<file path="config.mk">
export PLATFORM = ihp-sg13g2
export DESIGN_NAME = uart_rx_os
export DESIGN_NICKNAME = d
export VERILOG_FILES = /design/src/rtl/uart_pkg.sv /design/src/rtl/uart_rx_fifo.sv /design/src/rtl/uart_rx_os.sv
export SDC_FILE = /design/constraint.sdc
export NUM_CORES = 1
export LEC_CHECK = 0
export BUFFER_PORTS_ARGS = -buffer_cell sg13g2_buf_4
export CELL_PAD_IN_SITES_DETAIL_PLACEMENT = 1
export CELL_PAD_IN_SITES_GLOBAL_PLACEMENT = 1
export CORE_UTILIZATION = 45
export CTS_CLUSTER_DIAMETER = 50
export CTS_CLUSTER_SIZE = 8
export DETAILED_ROUTE_END_ITERATION = 8
export PLACE_DENSITY = 0.73
export SLEW_MARGIN = 20
export SYNTH_ARGS = -nofsm -noshare
export SYNTH_HDL_FRONTEND = slang
export SYNTH_SLANG_ARGS = --single-unit
export TNS_END_PERCENT = 50
</file>
<file path="constraint.sdc">
create_clock -name clk -period 1.7 [get_ports clk]
set_input_delay 0.17 -clock clk [delete_from_list [all_inputs] [get_ports clk]]
set_output_delay 0.17 -clock clk [all_outputs]
set_load 0.005 [all_outputs]
</file>
<file path="src/rtl/uart_pkg.sv">
// Shared types and helpers for the oversampling UART receive path.
package uart_pkg;

   typedef enum logic [2:0] {
      IDLE,
      START,
      DATA,
      PARITY,
      STOP,
      BRK_WAIT
   } rx_state_t;

   localparam int MIN_DATA_BITS = 5;

   typedef struct packed {
      logic brk;
      logic frame_err;
      logic parity_err;
   } rx_status_t;

   // Out-of-range widths saturate to the nearest supported value.
   function automatic logic [3:0] clamp_data_bits(input logic [3:0] req, input int max_bits);
      if (req < 4'(MIN_DATA_BITS)) return 4'(MIN_DATA_BITS);
      if (req > 4'(max_bits))      return 4'(max_bits);
      return req;
   endfunction

endpackage

</file>
<file path="src/rtl/uart_rx_fifo.sv">
// First-word fall-through FIFO for received frames; the head is held in a
// register so it is reset to zero and keeps its last value when empty.
module uart_rx_fifo #(
   parameter int WIDTH = 11,
   parameter int DEPTH = 4
) (
   input  logic                   clk,
   input  logic                   reset,
   input  logic                   push,
   input  logic [WIDTH-1:0]       push_data,
   output logic                   drop,
   input  logic                   pop,
   output logic                   valid,
   output logic [WIDTH-1:0]       head,
   output logic [$clog2(DEPTH):0] count
);

   localparam int AW = $clog2(DEPTH);

   logic [WIDTH-1:0] mem [DEPTH];
   logic [AW-1:0]    wr_ptr;
   logic [AW-1:0]    rd_ptr;
   logic [AW-1:0]    rd_nxt;
   logic [AW:0]      count_nxt;
   logic             full;
   logic             do_pop;
   logic             do_push;

   assign full    = (count == (AW+1)'(DEPTH));
   assign valid   = (count != '0);
   assign do_pop  = valid && pop;
   // A full FIFO still accepts a push when the head leaves in the same cycle.
   assign do_push = push && (!full || do_pop);
   assign drop    = push && !do_push;
   assign rd_nxt  = rd_ptr + AW'(do_pop);

   always_comb begin
      count_nxt = count;
      if (do_push && !do_pop)      count_nxt = count + 1'b1;
      else if (!do_push && do_pop) count_nxt = count - 1'b1;
   end

   // NOTE: storage has no reset; only the pointers, count and head register
   // need a known value, and leaving the array unreset keeps it a plain RAM.
   always_ff @(posedge clk) begin
      if (do_push) mem[wr_ptr] <= push_data;
   end

   // NOTE: sequential state uses non-blocking assignments so every flop
   // samples pre-edge values regardless of statement order.
   always_ff @(posedge clk or negedge reset) begin
      if (!reset) begin
         wr_ptr <= '0;
         rd_ptr <= '0;
         count  <= '0;
         head   <= '0;
      end else begin
         if (do_push) wr_ptr <= wr_ptr + 1'b1;
         rd_ptr <= rd_nxt;
         count  <= count_nxt;
         // The word being written bypasses the array when it becomes the head.
         if (count_nxt != '0)
            head <= (do_push && (wr_ptr == rd_nxt)) ? push_data : mem[rd_nxt];
      end
   end

endmodule

</file>
<file path="src/rtl/uart_rx_os.sv">
// Oversampling UART receiver: input synchroniser, mid-bit sampling FSM with
// parity/framing/break detection, and a valid/ready output FIFO.
module uart_rx_os
   import uart_pkg::*;
#(
   parameter int MAX_DATA_BITS = 8,
   parameter int OVERSAMPLE    = 16,
   parameter int FIFO_DEPTH    = 4
) (
   input  logic                          clk,
   input  logic                          reset,
   input  logic                          baud_tick,
   input  logic                          rx,
   input  logic [3:0]                    cfg_data_bits,
   input  logic                          cfg_parity_en,
   input  logic                          cfg_parity_odd,
   input  logic                          cfg_stop2,
   output logic                          m_valid,
   input  logic                          m_ready,
   output logic [MAX_DATA_BITS-1:0]      m_data,
   output logic                          m_parity_err,
   output logic                          m_frame_err,
   output logic                          m_break,
   output logic                          overrun,
   output logic                          busy,
   output logic [$clog2(FIFO_DEPTH):0]   fifo_count
);

   localparam int TW = $clog2(OVERSAMPLE);
   localparam int EW = $bits(rx_status_t) + MAX_DATA_BITS;

   rx_state_t state, state_nxt;

   logic                     rx_meta, rx_s;
   logic [TW-1:0]            tick_cnt;
   logic [3:0]               bit_cnt;
   logic [3:0]               bits_q;
   logic                     par_en_q, par_odd_q, stop2_q;
   logic [MAX_DATA_BITS-1:0] shreg;
   logic                     par_acc, perr_q, ferr_q;
   logic                     brk_cand, brk_q;
   logic                     stop_cnt;

   logic tick_clr, tick_inc;
   logic start_ok, data_smp, par_smp, stop_smp, push;
   logic half_pt, bit_pt, last_data, last_stop;
   logic brk_now, ferr_now;
   logic fifo_drop;

   rx_status_t       status, head_status;
   logic [EW-1:0]    push_data, head;

   always_ff @(posedge clk or negedge reset) begin
      if (!reset) begin
         rx_meta <= 1'b1;
         rx_s    <= 1'b1;
      end else begin
         rx_meta <= rx;
         rx_s    <= rx_meta;
      end
   end

   assign half_pt   = (tick_cnt == TW'(OVERSAMPLE/2 - 1));
   assign bit_pt    = (tick_cnt == TW'(OVERSAMPLE - 1));
   assign last_data = (bit_cnt == bits_q - 4'd1);
   assign last_stop = !stop2_q || stop_cnt;
   // Break is decided on the first stop bit and carried to a second one.
   assign brk_now   = stop_cnt ? brk_q : (brk_cand && !rx_s);
   assign ferr_now  = ferr_q || !rx_s;

   always_ff @(posedge clk or negedge reset) begin
      if (!reset) state <= IDLE;
      else        state <= state_nxt;
   end

   // NOTE: every output of this block gets a default first so no path
   // through the case leaves a signal unassigned and infers a latch.
   always_comb begin
      state_nxt = state;
      tick_clr  = 1'b0;
      tick_inc  = 1'b0;
      start_ok  = 1'b0;
      data_smp  = 1'b0;
      par_smp   = 1'b0;
      stop_smp  = 1'b0;
      push      = 1'b0;
      if (baud_tick) begin
         unique case (state)
            IDLE: begin
               if (!rx_s) begin
                  state_nxt = START;
                  tick_clr  = 1'b1;
               end
            end
            START: begin
               if (half_pt) begin
                  tick_clr = 1'b1;
                  if (rx_s) begin
                     state_nxt = IDLE;
                  end else begin
                     start_ok  = 1'b1;
                     state_nxt = DATA;
                  end
               end else begin
                  tick_inc = 1'b1;
               end
            end
            DATA: begin
               if (bit_pt) begin
                  tick_clr = 1'b1;
                  data_smp = 1'b1;
                  if (last_data) state_nxt = par_en_q ? PARITY : STOP;
               end else begin
                  tick_inc = 1'b1;
               end
            end
            PARITY: begin
               if (bit_pt) begin
                  tick_clr  = 1'b1;
                  par_smp   = 1'b1;
                  state_nxt = STOP;
               end else begin
                  tick_inc = 1'b1;
               end
            end
            STOP: begin
               if (bit_pt) begin
                  tick_clr = 1'b1;
                  stop_smp = 1'b1;
                  // Pushing at mid-bit leaves half a bit to catch a back-to-back start.
                  if (last_stop) begin
                     push      = 1'b1;
                     state_nxt = brk_now ? BRK_WAIT : IDLE;
                  end
               end else begin
                  tick_inc = 1'b1;
               end
            end
            BRK_WAIT: begin
               if (rx_s) state_nxt = IDLE;
            end
            default: state_nxt = IDLE;
         endcase
      end
   end

   always_ff @(posedge clk or negedge reset) begin
      if (!reset) begin
         tick_cnt  <= '0;
         bit_cnt   <= '0;
         bits_q    <= 4'(MIN_DATA_BITS);
         par_en_q  <= 1'b0;
         par_odd_q <= 1'b0;
         stop2_q   <= 1'b0;
         shreg     <= '0;
         par_acc   <= 1'b0;
         perr_q    <= 1'b0;
         ferr_q    <= 1'b0;
         brk_cand  <= 1'b0;
         brk_q     <= 1'b0;
         stop_cnt  <= 1'b0;
      end else begin
         if (tick_clr)      tick_cnt <= '0;
         else if (tick_inc) tick_cnt <= tick_cnt + 1'b1;

         if (start_ok) begin
            bits_q    <= clamp_data_bits(cfg_data_bits, MAX_DATA_BITS);
            par_en_q  <= cfg_parity_en;
            par_odd_q <= cfg_parity_odd;
            stop2_q   <= cfg_stop2;
            shreg     <= '0;
            bit_cnt   <= '0;
            par_acc   <= 1'b0;
            perr_q    <= 1'b0;
            ferr_q    <= 1'b0;
            brk_cand  <= 1'b1;
            brk_q     <= 1'b0;
            stop_cnt  <= 1'b0;
         end

         // Bits land at their final position, so the word is right-aligned.
         if (data_smp) begin
            shreg   <= shreg | (MAX_DATA_BITS'(rx_s) << bit_cnt);
            bit_cnt <= bit_cnt + 4'd1;
            par_acc <= par_acc ^ rx_s;
            if (rx_s) brk_cand <= 1'b0;
         end

         if (par_smp) begin
            perr_q <= par_acc ^ rx_s ^ par_odd_q;
            if (rx_s) brk_cand <= 1'b0;
         end

         if (stop_smp) begin
            stop_cnt <= 1'b1;
            ferr_q   <= ferr_now;
            if (!stop_cnt) brk_q <= brk_now;
         end
      end
   end

   always_comb begin
      status.brk        = brk_now;
      status.frame_err  = ferr_now;
      status.parity_err = perr_q;
   end

   assign push_data = {status, shreg};

   uart_rx_fifo #(
      .WIDTH (EW),
      .DEPTH (FIFO_DEPTH)
   ) u_fifo (
      .clk       (clk),
      .reset     (reset),
      .push      (push),
      .push_data (push_data),
      .drop      (fifo_drop),
      .pop       (m_ready),
      .valid     (m_valid),
      .head      (head),
      .count     (fifo_count)
   );

   assign {head_status, m_data} = head;
   assign m_break      = head_status.brk;
   assign m_frame_err  = head_status.frame_err;
   assign m_parity_err = head_status.parity_err;

   always_ff @(posedge clk or negedge reset) begin
      if (!reset) overrun <= 1'b0;
      else        overrun <= fifo_drop;
   end

   assign busy = (state != IDLE);

endmodule
</file>
* Yosys cells after proc, flatten, opt, wreduce, memory -nomap -nowiden
Memories as Yosys holds them, arrays and structs flattened. A register that Yosys moved wholly into a read port is not among the register bits.
Index checks and enable logic that the tools add are counted.
** Word-level totals
- Flip-flop bits (word level) :: 42
- Memory bits (writable) :: 44
- Logic and storage cells :: 143
- Memories kept :: 1
** Memory list
- u_fifo.mem :: words 4, width 11, read ports 1, clocked after Yosys merged registers in 1, wr ports 1, line uart_rx_fifo.sv:20 : logic [WIDTH-1:0] mem [DEPTH];
** Operators by class
- Add/sub/neg operators :: 7
- Magnitude comparators :: 2
- Equality and inequality tests :: 17
- Shift-type cells :: 1
- Multiplexer cells :: 67
- Bitwise operators :: 3
- Reduce and logical (&&, ||, !) cells :: 25
** Operator list (number)
- $mux 1 :: 41
- $mux 3 :: 12
- $mux 4 :: 8
- $pmux 3 s6 :: 1
- $mux 8 :: 2
- $ne 2x2->1 const B :: 8
- $eq 3x3->1 const B :: 3
- $reduce_and 9->1 :: 1
- $reduce_bool 3->1 :: 3
- $add 4x1->4 const B :: 2
- $or 8x8->8 :: 1
- $reduce_bool 2->1 :: 4
- $shl 1x4->8 :: 1
- $eq 3x2->1 const B :: 2
- $logic_and 1x1->1 :: 6
- $logic_not 1->1 :: 6
- $eq 4x3->1 const B :: 1
- $eq 4x4->1 :: 1
- $eq 4x4->1 const B :: 1
- $gt 4x4->1 const B :: 1
- $lt 4x3->1 const B :: 1
- $sub 4x1->4 const B :: 1
- $add 3x1->3 const B :: 1
- $eq 3x1->1 const B :: 1
- other kinds (10) :: 13

* Logic depth before layout (Yosys ltp)
- Depth after elaboration :: 12
- Mapped depth :: 10
- Mapped depth without buffers :: 6

* Modules after synthesis
Synthesis repeated with hierarchy kept, for this count alone.
** Second synthesis, totals
- Cells, all modules :: 550
- Area total of the unflattened synthesis :: 9350.9 µm²
** By module, submodules not included
- uart_rx_fifo :: times used 1, cells an instance 335, area an instance 5912.7 µm²
- uart_rx_os :: times used 1, cells an instance 215, area an instance 3438.2 µm²

* Least setup slack after synthesis
No wires, ideal clock.
- Path type :: flip-flop to flip-flop
- From :: reg tick_cnt[1]
- To :: mem u_fifo.mem[0][3]
- Library setup time :: 0.122 ns
- Arrival time :: 1.296 ns
- Data required time :: 1.578 ns
- Path slack :: 0.282 ns
- Cell stages (with the launch flop) :: 10
- Clock period less this slack :: 1.418 ns
- Cell sequence :: dfrbpq_1 -> buf_8 -> nand4_1 -> buf_4 -> nor4_2 -> buf_8 -> nand2_2 -> nor3_2 -> buf_8 -> mux2_1
** On the way
- Word-level cells in the longest chain between the ends :: 7
** RTL lines
- from (decl) :: line uart_rx_os.sv:35 : logic [TW-1:0] tick_cnt;
- from (signal assigned) :: line uart_rx_os.sv:164 : else if (tick_inc) tick_cnt <= tick_cnt + 1'b1;
- $eq 4x4->1 :: line uart_rx_os.sv:64 : assign bit_pt = (tick_cnt == TW'(OVERSAMPLE - 1));
- $mux 1 :: line uart_rx_os.sv:127 : if (bit_pt) begin
- $mux 1 :: line uart_rx_os.sv:88 : unique case (state)
- $mux 1 :: line uart_rx_os.sv:87 : if (baud_tick) begin
- $logic_and 1x1->1 :: line uart_rx_fifo.sv:33 : assign do_push = push && (!full || do_pop);
- $mux 1 :: line uart_rx_fifo.sv:46 : if (do_push) mem[wr_ptr] <= push_data;
- $mux 1 (not written as such) :: line uart_rx_fifo.sv:46
- to (decl) :: line uart_rx_fifo.sv:20
No other way between the ends.

* Worst setup path in the final report
- From :: reg tick_cnt[0]
- To :: reg u_fifo.head[9] (read register of u_fifo.mem)
** On the way
- Word-level cells in the longest chain between the ends :: 10
- Elaborated cells between the ends (all ways) :: 11
** RTL lines
- $eq 4x4->1 (*) :: line uart_rx_os.sv:64
- $mux 1 (*) :: line uart_rx_os.sv:127
- $mux 1 (*) :: line uart_rx_os.sv:88
- $mux 1 (*) :: line uart_rx_os.sv:87
- $logic_and 1x1->1 (*) :: line uart_rx_fifo.sv:33
- $logic_not 1->1 :: line uart_rx_fifo.sv:40 : else if (!do_push && do_pop) count_nxt = count - 1'b1;
- $logic_and 1x1->1 :: line uart_rx_fifo.sv:40
- $mux 3 :: line uart_rx_fifo.sv:40
- $mux 3 (*) :: line uart_rx_fifo.sv:39 : if (do_push && !do_pop) count_nxt = count + 1'b1;
- $reduce_bool 3->1 (*) :: line uart_rx_fifo.sv:62 : if (count_nxt != '0)
- to (decl) :: line uart_rx_fifo.sv:14 : output logic [WIDTH-1:0] head,
Every way passes the cells marked *; elsewhere a longest branch is shown, timed or not.
A chain may end at the register's enable or synchronous reset.

==> flow_summary.json <==
{
  "root_buffer": "buf_8",
  "dp.cells": 582,
  "power_mw": 5.91,
  "gr-total-overflow": 0,
  "status": "finished, violations left",
  "hold_viol": 0,
  "slew_headroom": 0.862,
  "fin_cells": 617,
  "grt_pass1_wl_um": 27700,
  "fanout_violations": 1,
  "cts_tree": "built",
  "ff2ff_path_depth": 7,
  "p_leak_nw": 581,
  "crit_family": "simple AND/OR/NAND/NOR gates",
  "crit_path_cell_trace": "nand4_1 > buf_1 > nor3_1 > and3_1 > and4_2 > buf_2 > a221oi_1",
  "worstMarginPinSlew_ns": 0.345,
  "placed_area_sq_mm": 0.00997,
  "fin_util": 0.541,
  "post-route-period-util": 0.912,
  "final_nets": 616,
  "synth_top_area_share": 0.509,
  "worst_slack_ns": 0.149,
  "crit_required_ns": 1.85,
  "grt_pass1_vias": 4194,
  "ys.flop_type": "dfrbpq_1",
  "crit_path_start_kind": "flip-flop",
  "failed_checks": "fanout limit",
  "p_per_area_mw_per_mm2": 545,
  "num_vias": 3834,
  "synth_cell_type_count": 33,
  "die-width_um": 179,
  "hold_depth": 3,
  "drc": 0,
  "cp_slowest_cell": "dfrbpq_1",
  "design.die.area_sq_mm": 0.0321,
  "postLayoutCellArea_sq_mm": 0.0109,
  "rrSetupSlack_ns": 0.15,
  "hold_ws_ns": 0.0353,
  "antennaDiodeCount": 0,
  "ys_seq_area_frac": 0.509,
  "grt_usage": 0.0755,
  "path_buf_inv": 2,
  "end_kind": "flip-flop",
  "fmax_mhz": 645,
  "min_to": "par_en_q",
  "drt_first_iter_violations": 131,
  "clock_sinks": 97,
  "nWellTaps": 0,
  "first_pass_iters": 4,
  "synthCells": 505,
  "crit_arrival_ns": 1.70,
  "finClkSkew_ns": 0.00488,
  "grt_max_degree": 17,
  "clk_pin_slew_ns": 0.03,
  "gp_congestion": 0.468,
  "avgSynthCellArea_sq_um": 18.5,
  "rsz0062_at_grt": "false",
  "yosys_warnings": 1,
  "hold_start": "cfg_parity_en",
  "tns_ns": 0,
  "postRouteAntennaNets": 0,
  "syn_to_final_growth_pct": 16.2,
  "ir_drop_mv": 22.8,
  "rows": 37,
  "crit_fanout": 8,
  "viasPerCell": 6.21,
  "num_io_pins": 29,
  "cap_violations": 0,
  "clk_path_buf_depth": 2,
  "die_h_um": 179,
  "antenna_found_initial": 0,
  "wirelength_um": 17100,
  "cts_made_buffers": 17,
  "dp_hpwl_um": 12800,
  "slew_violations": 0,
  "synthesis.area_sq_mm": 0.00934,
  "clock_latency_ns": 0.30,
  "numPortBuffers": 28,
  "core_sq_mm": 0.0201,
  "ys_ff_latch": 97,
  "wire_per_inst_um": 27.7,
  "worstSetupStartpoint": "tick_cnt[0]",
  "synthTopCellsByArea": "dfrbpq_1, mux4_1, o21ai_1",
  "synth_area_leader_cell": "dfrbpq_1",
  "worstReg2RegEnd": "u_fifo.head[9]",
  "drive_above_1_share": 0.107,
  "h-tree-depth": 4,
  "worstSetupPathType": "reg2reg",
  "start_util": 0.465,
  "rr_startpoint": "tick_cnt[0]",
  "final.fill_count": 1284,
  "hp-class": "in2reg",
  "setup_viol": 0,
  "min_period_ns": 1.55,
  "cp_slowest_stage_delay_ns": 0.25,
  "pre_cts_slack_ns": 0.0421
}
area by class of cell:
cell class | count | area (sq um) | area share
multi-input combinational | 342 | 4000 | 0.368
timing repair buffer | 82 | 842 | 0.0776
clock inverter | 15 | 81.6 | 0.00753
tie | 44 | 319 | 0.0294
clock buffer | 17 | 749 | 0.0691
sequential | 97 | 4750 | 0.438
inverter | 20 | 109 | 0.0100
cell usage in the layout (no fill, tap or decap), drive strengths merged:
cell type and count:
buf 98, dfrbpq 97, o21ai 51, nand2 50, tiehi 44, nor2 39, inv 35, a21oi 33
nor2b 27, mux2 20, mux4 20, a221oi 15, nand2b 13, nand3 12, xnor2 10, nor3 10
nand4 7, xor2 6, a21o 5, and2 5, or2 5, and3 4, nor4 4, nand3b 3
and4 2, or3 1, dlygate4sd3 1
state kept, by name, summed over array words and instances, names as in the netlist, 2 cells and up:
register       cells
u_fifo.mem        44
u_fifo.head       11
shreg              8
bit_cnt            4
bits_q             4
tick_cnt           4
state              3
u_fifo.count       3
u_fifo.rd_ptr      2
u_fifo.wr_ptr      2
synthesized netlist by cell type, drive strengths merged (5+ instances only):
cell and count:
a21o 5, a21oi 33, a221oi 15, and2 5, buf 45, dfrbpq 97
inv 20, mux2 20, mux4 20, nand2 50, nand2b 13, nand3 12
nand4 7, nor2 39, nor2b 27, nor3 10, o21ai 51, or2 5
xnor2 10, xor2 6
cells by family (layout without fill, tap and decap cells):
family          after synthesis  in the layout  share of synthesized area
compound gates              104            104                      0.112
xor+xnor                     16             16                     0.0249
buf+inv                      65            134                     0.0632
flops                        97             97                      0.509
mux                          40             40                      0.120
other cells                   1             44                   0.000777
simple gates                182            182                      0.169
what timing repair did:
action | 4_1_cts | 5_1_grt
setup endpoints to repair | 0 | 28
hold buffers | 1 | 0
setup buffers | 0 | 2
resized for setup | 0 | 5
endpoints found under the hold margin | 1 | 0
worst reg2reg max path, stage by stage, from the launching register on:
cell and delay, ns:
dfrbpq_1 0.25, nand4_1 0.19, buf_1 0.16, nor3_1 0.18
and3_1 0.17, and4_2 0.19, buf_2 0.16, a221oi_1 0.11
where the power goes:
group / internal, mW / switching (mW)
clock network: 1.43 / 0.716
registers: 3.24 / 0.0868
logic: 0.203 / 0.230
worst max path at each step:
stage,to,slack [ns],cells past startpoint
floorplan,u_fifo.mem[0][3],0.28,9
global placement,u_fifo.mem[3][9],0.13,8
detailed placement,u_fifo.mem[3][9],0.04,8
CTS,u_fifo.mem[3][5],0.05,7
global route,u_fifo.head[9],0.007,8
finish,u_fifo.head[9],0.15,7
per-layer routing:
metal   wire (um)  track usage  vias to the layer above
Metal3       7590        0.118                       31
Metal2       9290        0.191                     1781
Metal4        201            0                        0
Metal1          -            -                     2022
Metal5          0            0                        -
Note: power is estimated with default switching activity, not from simulation.
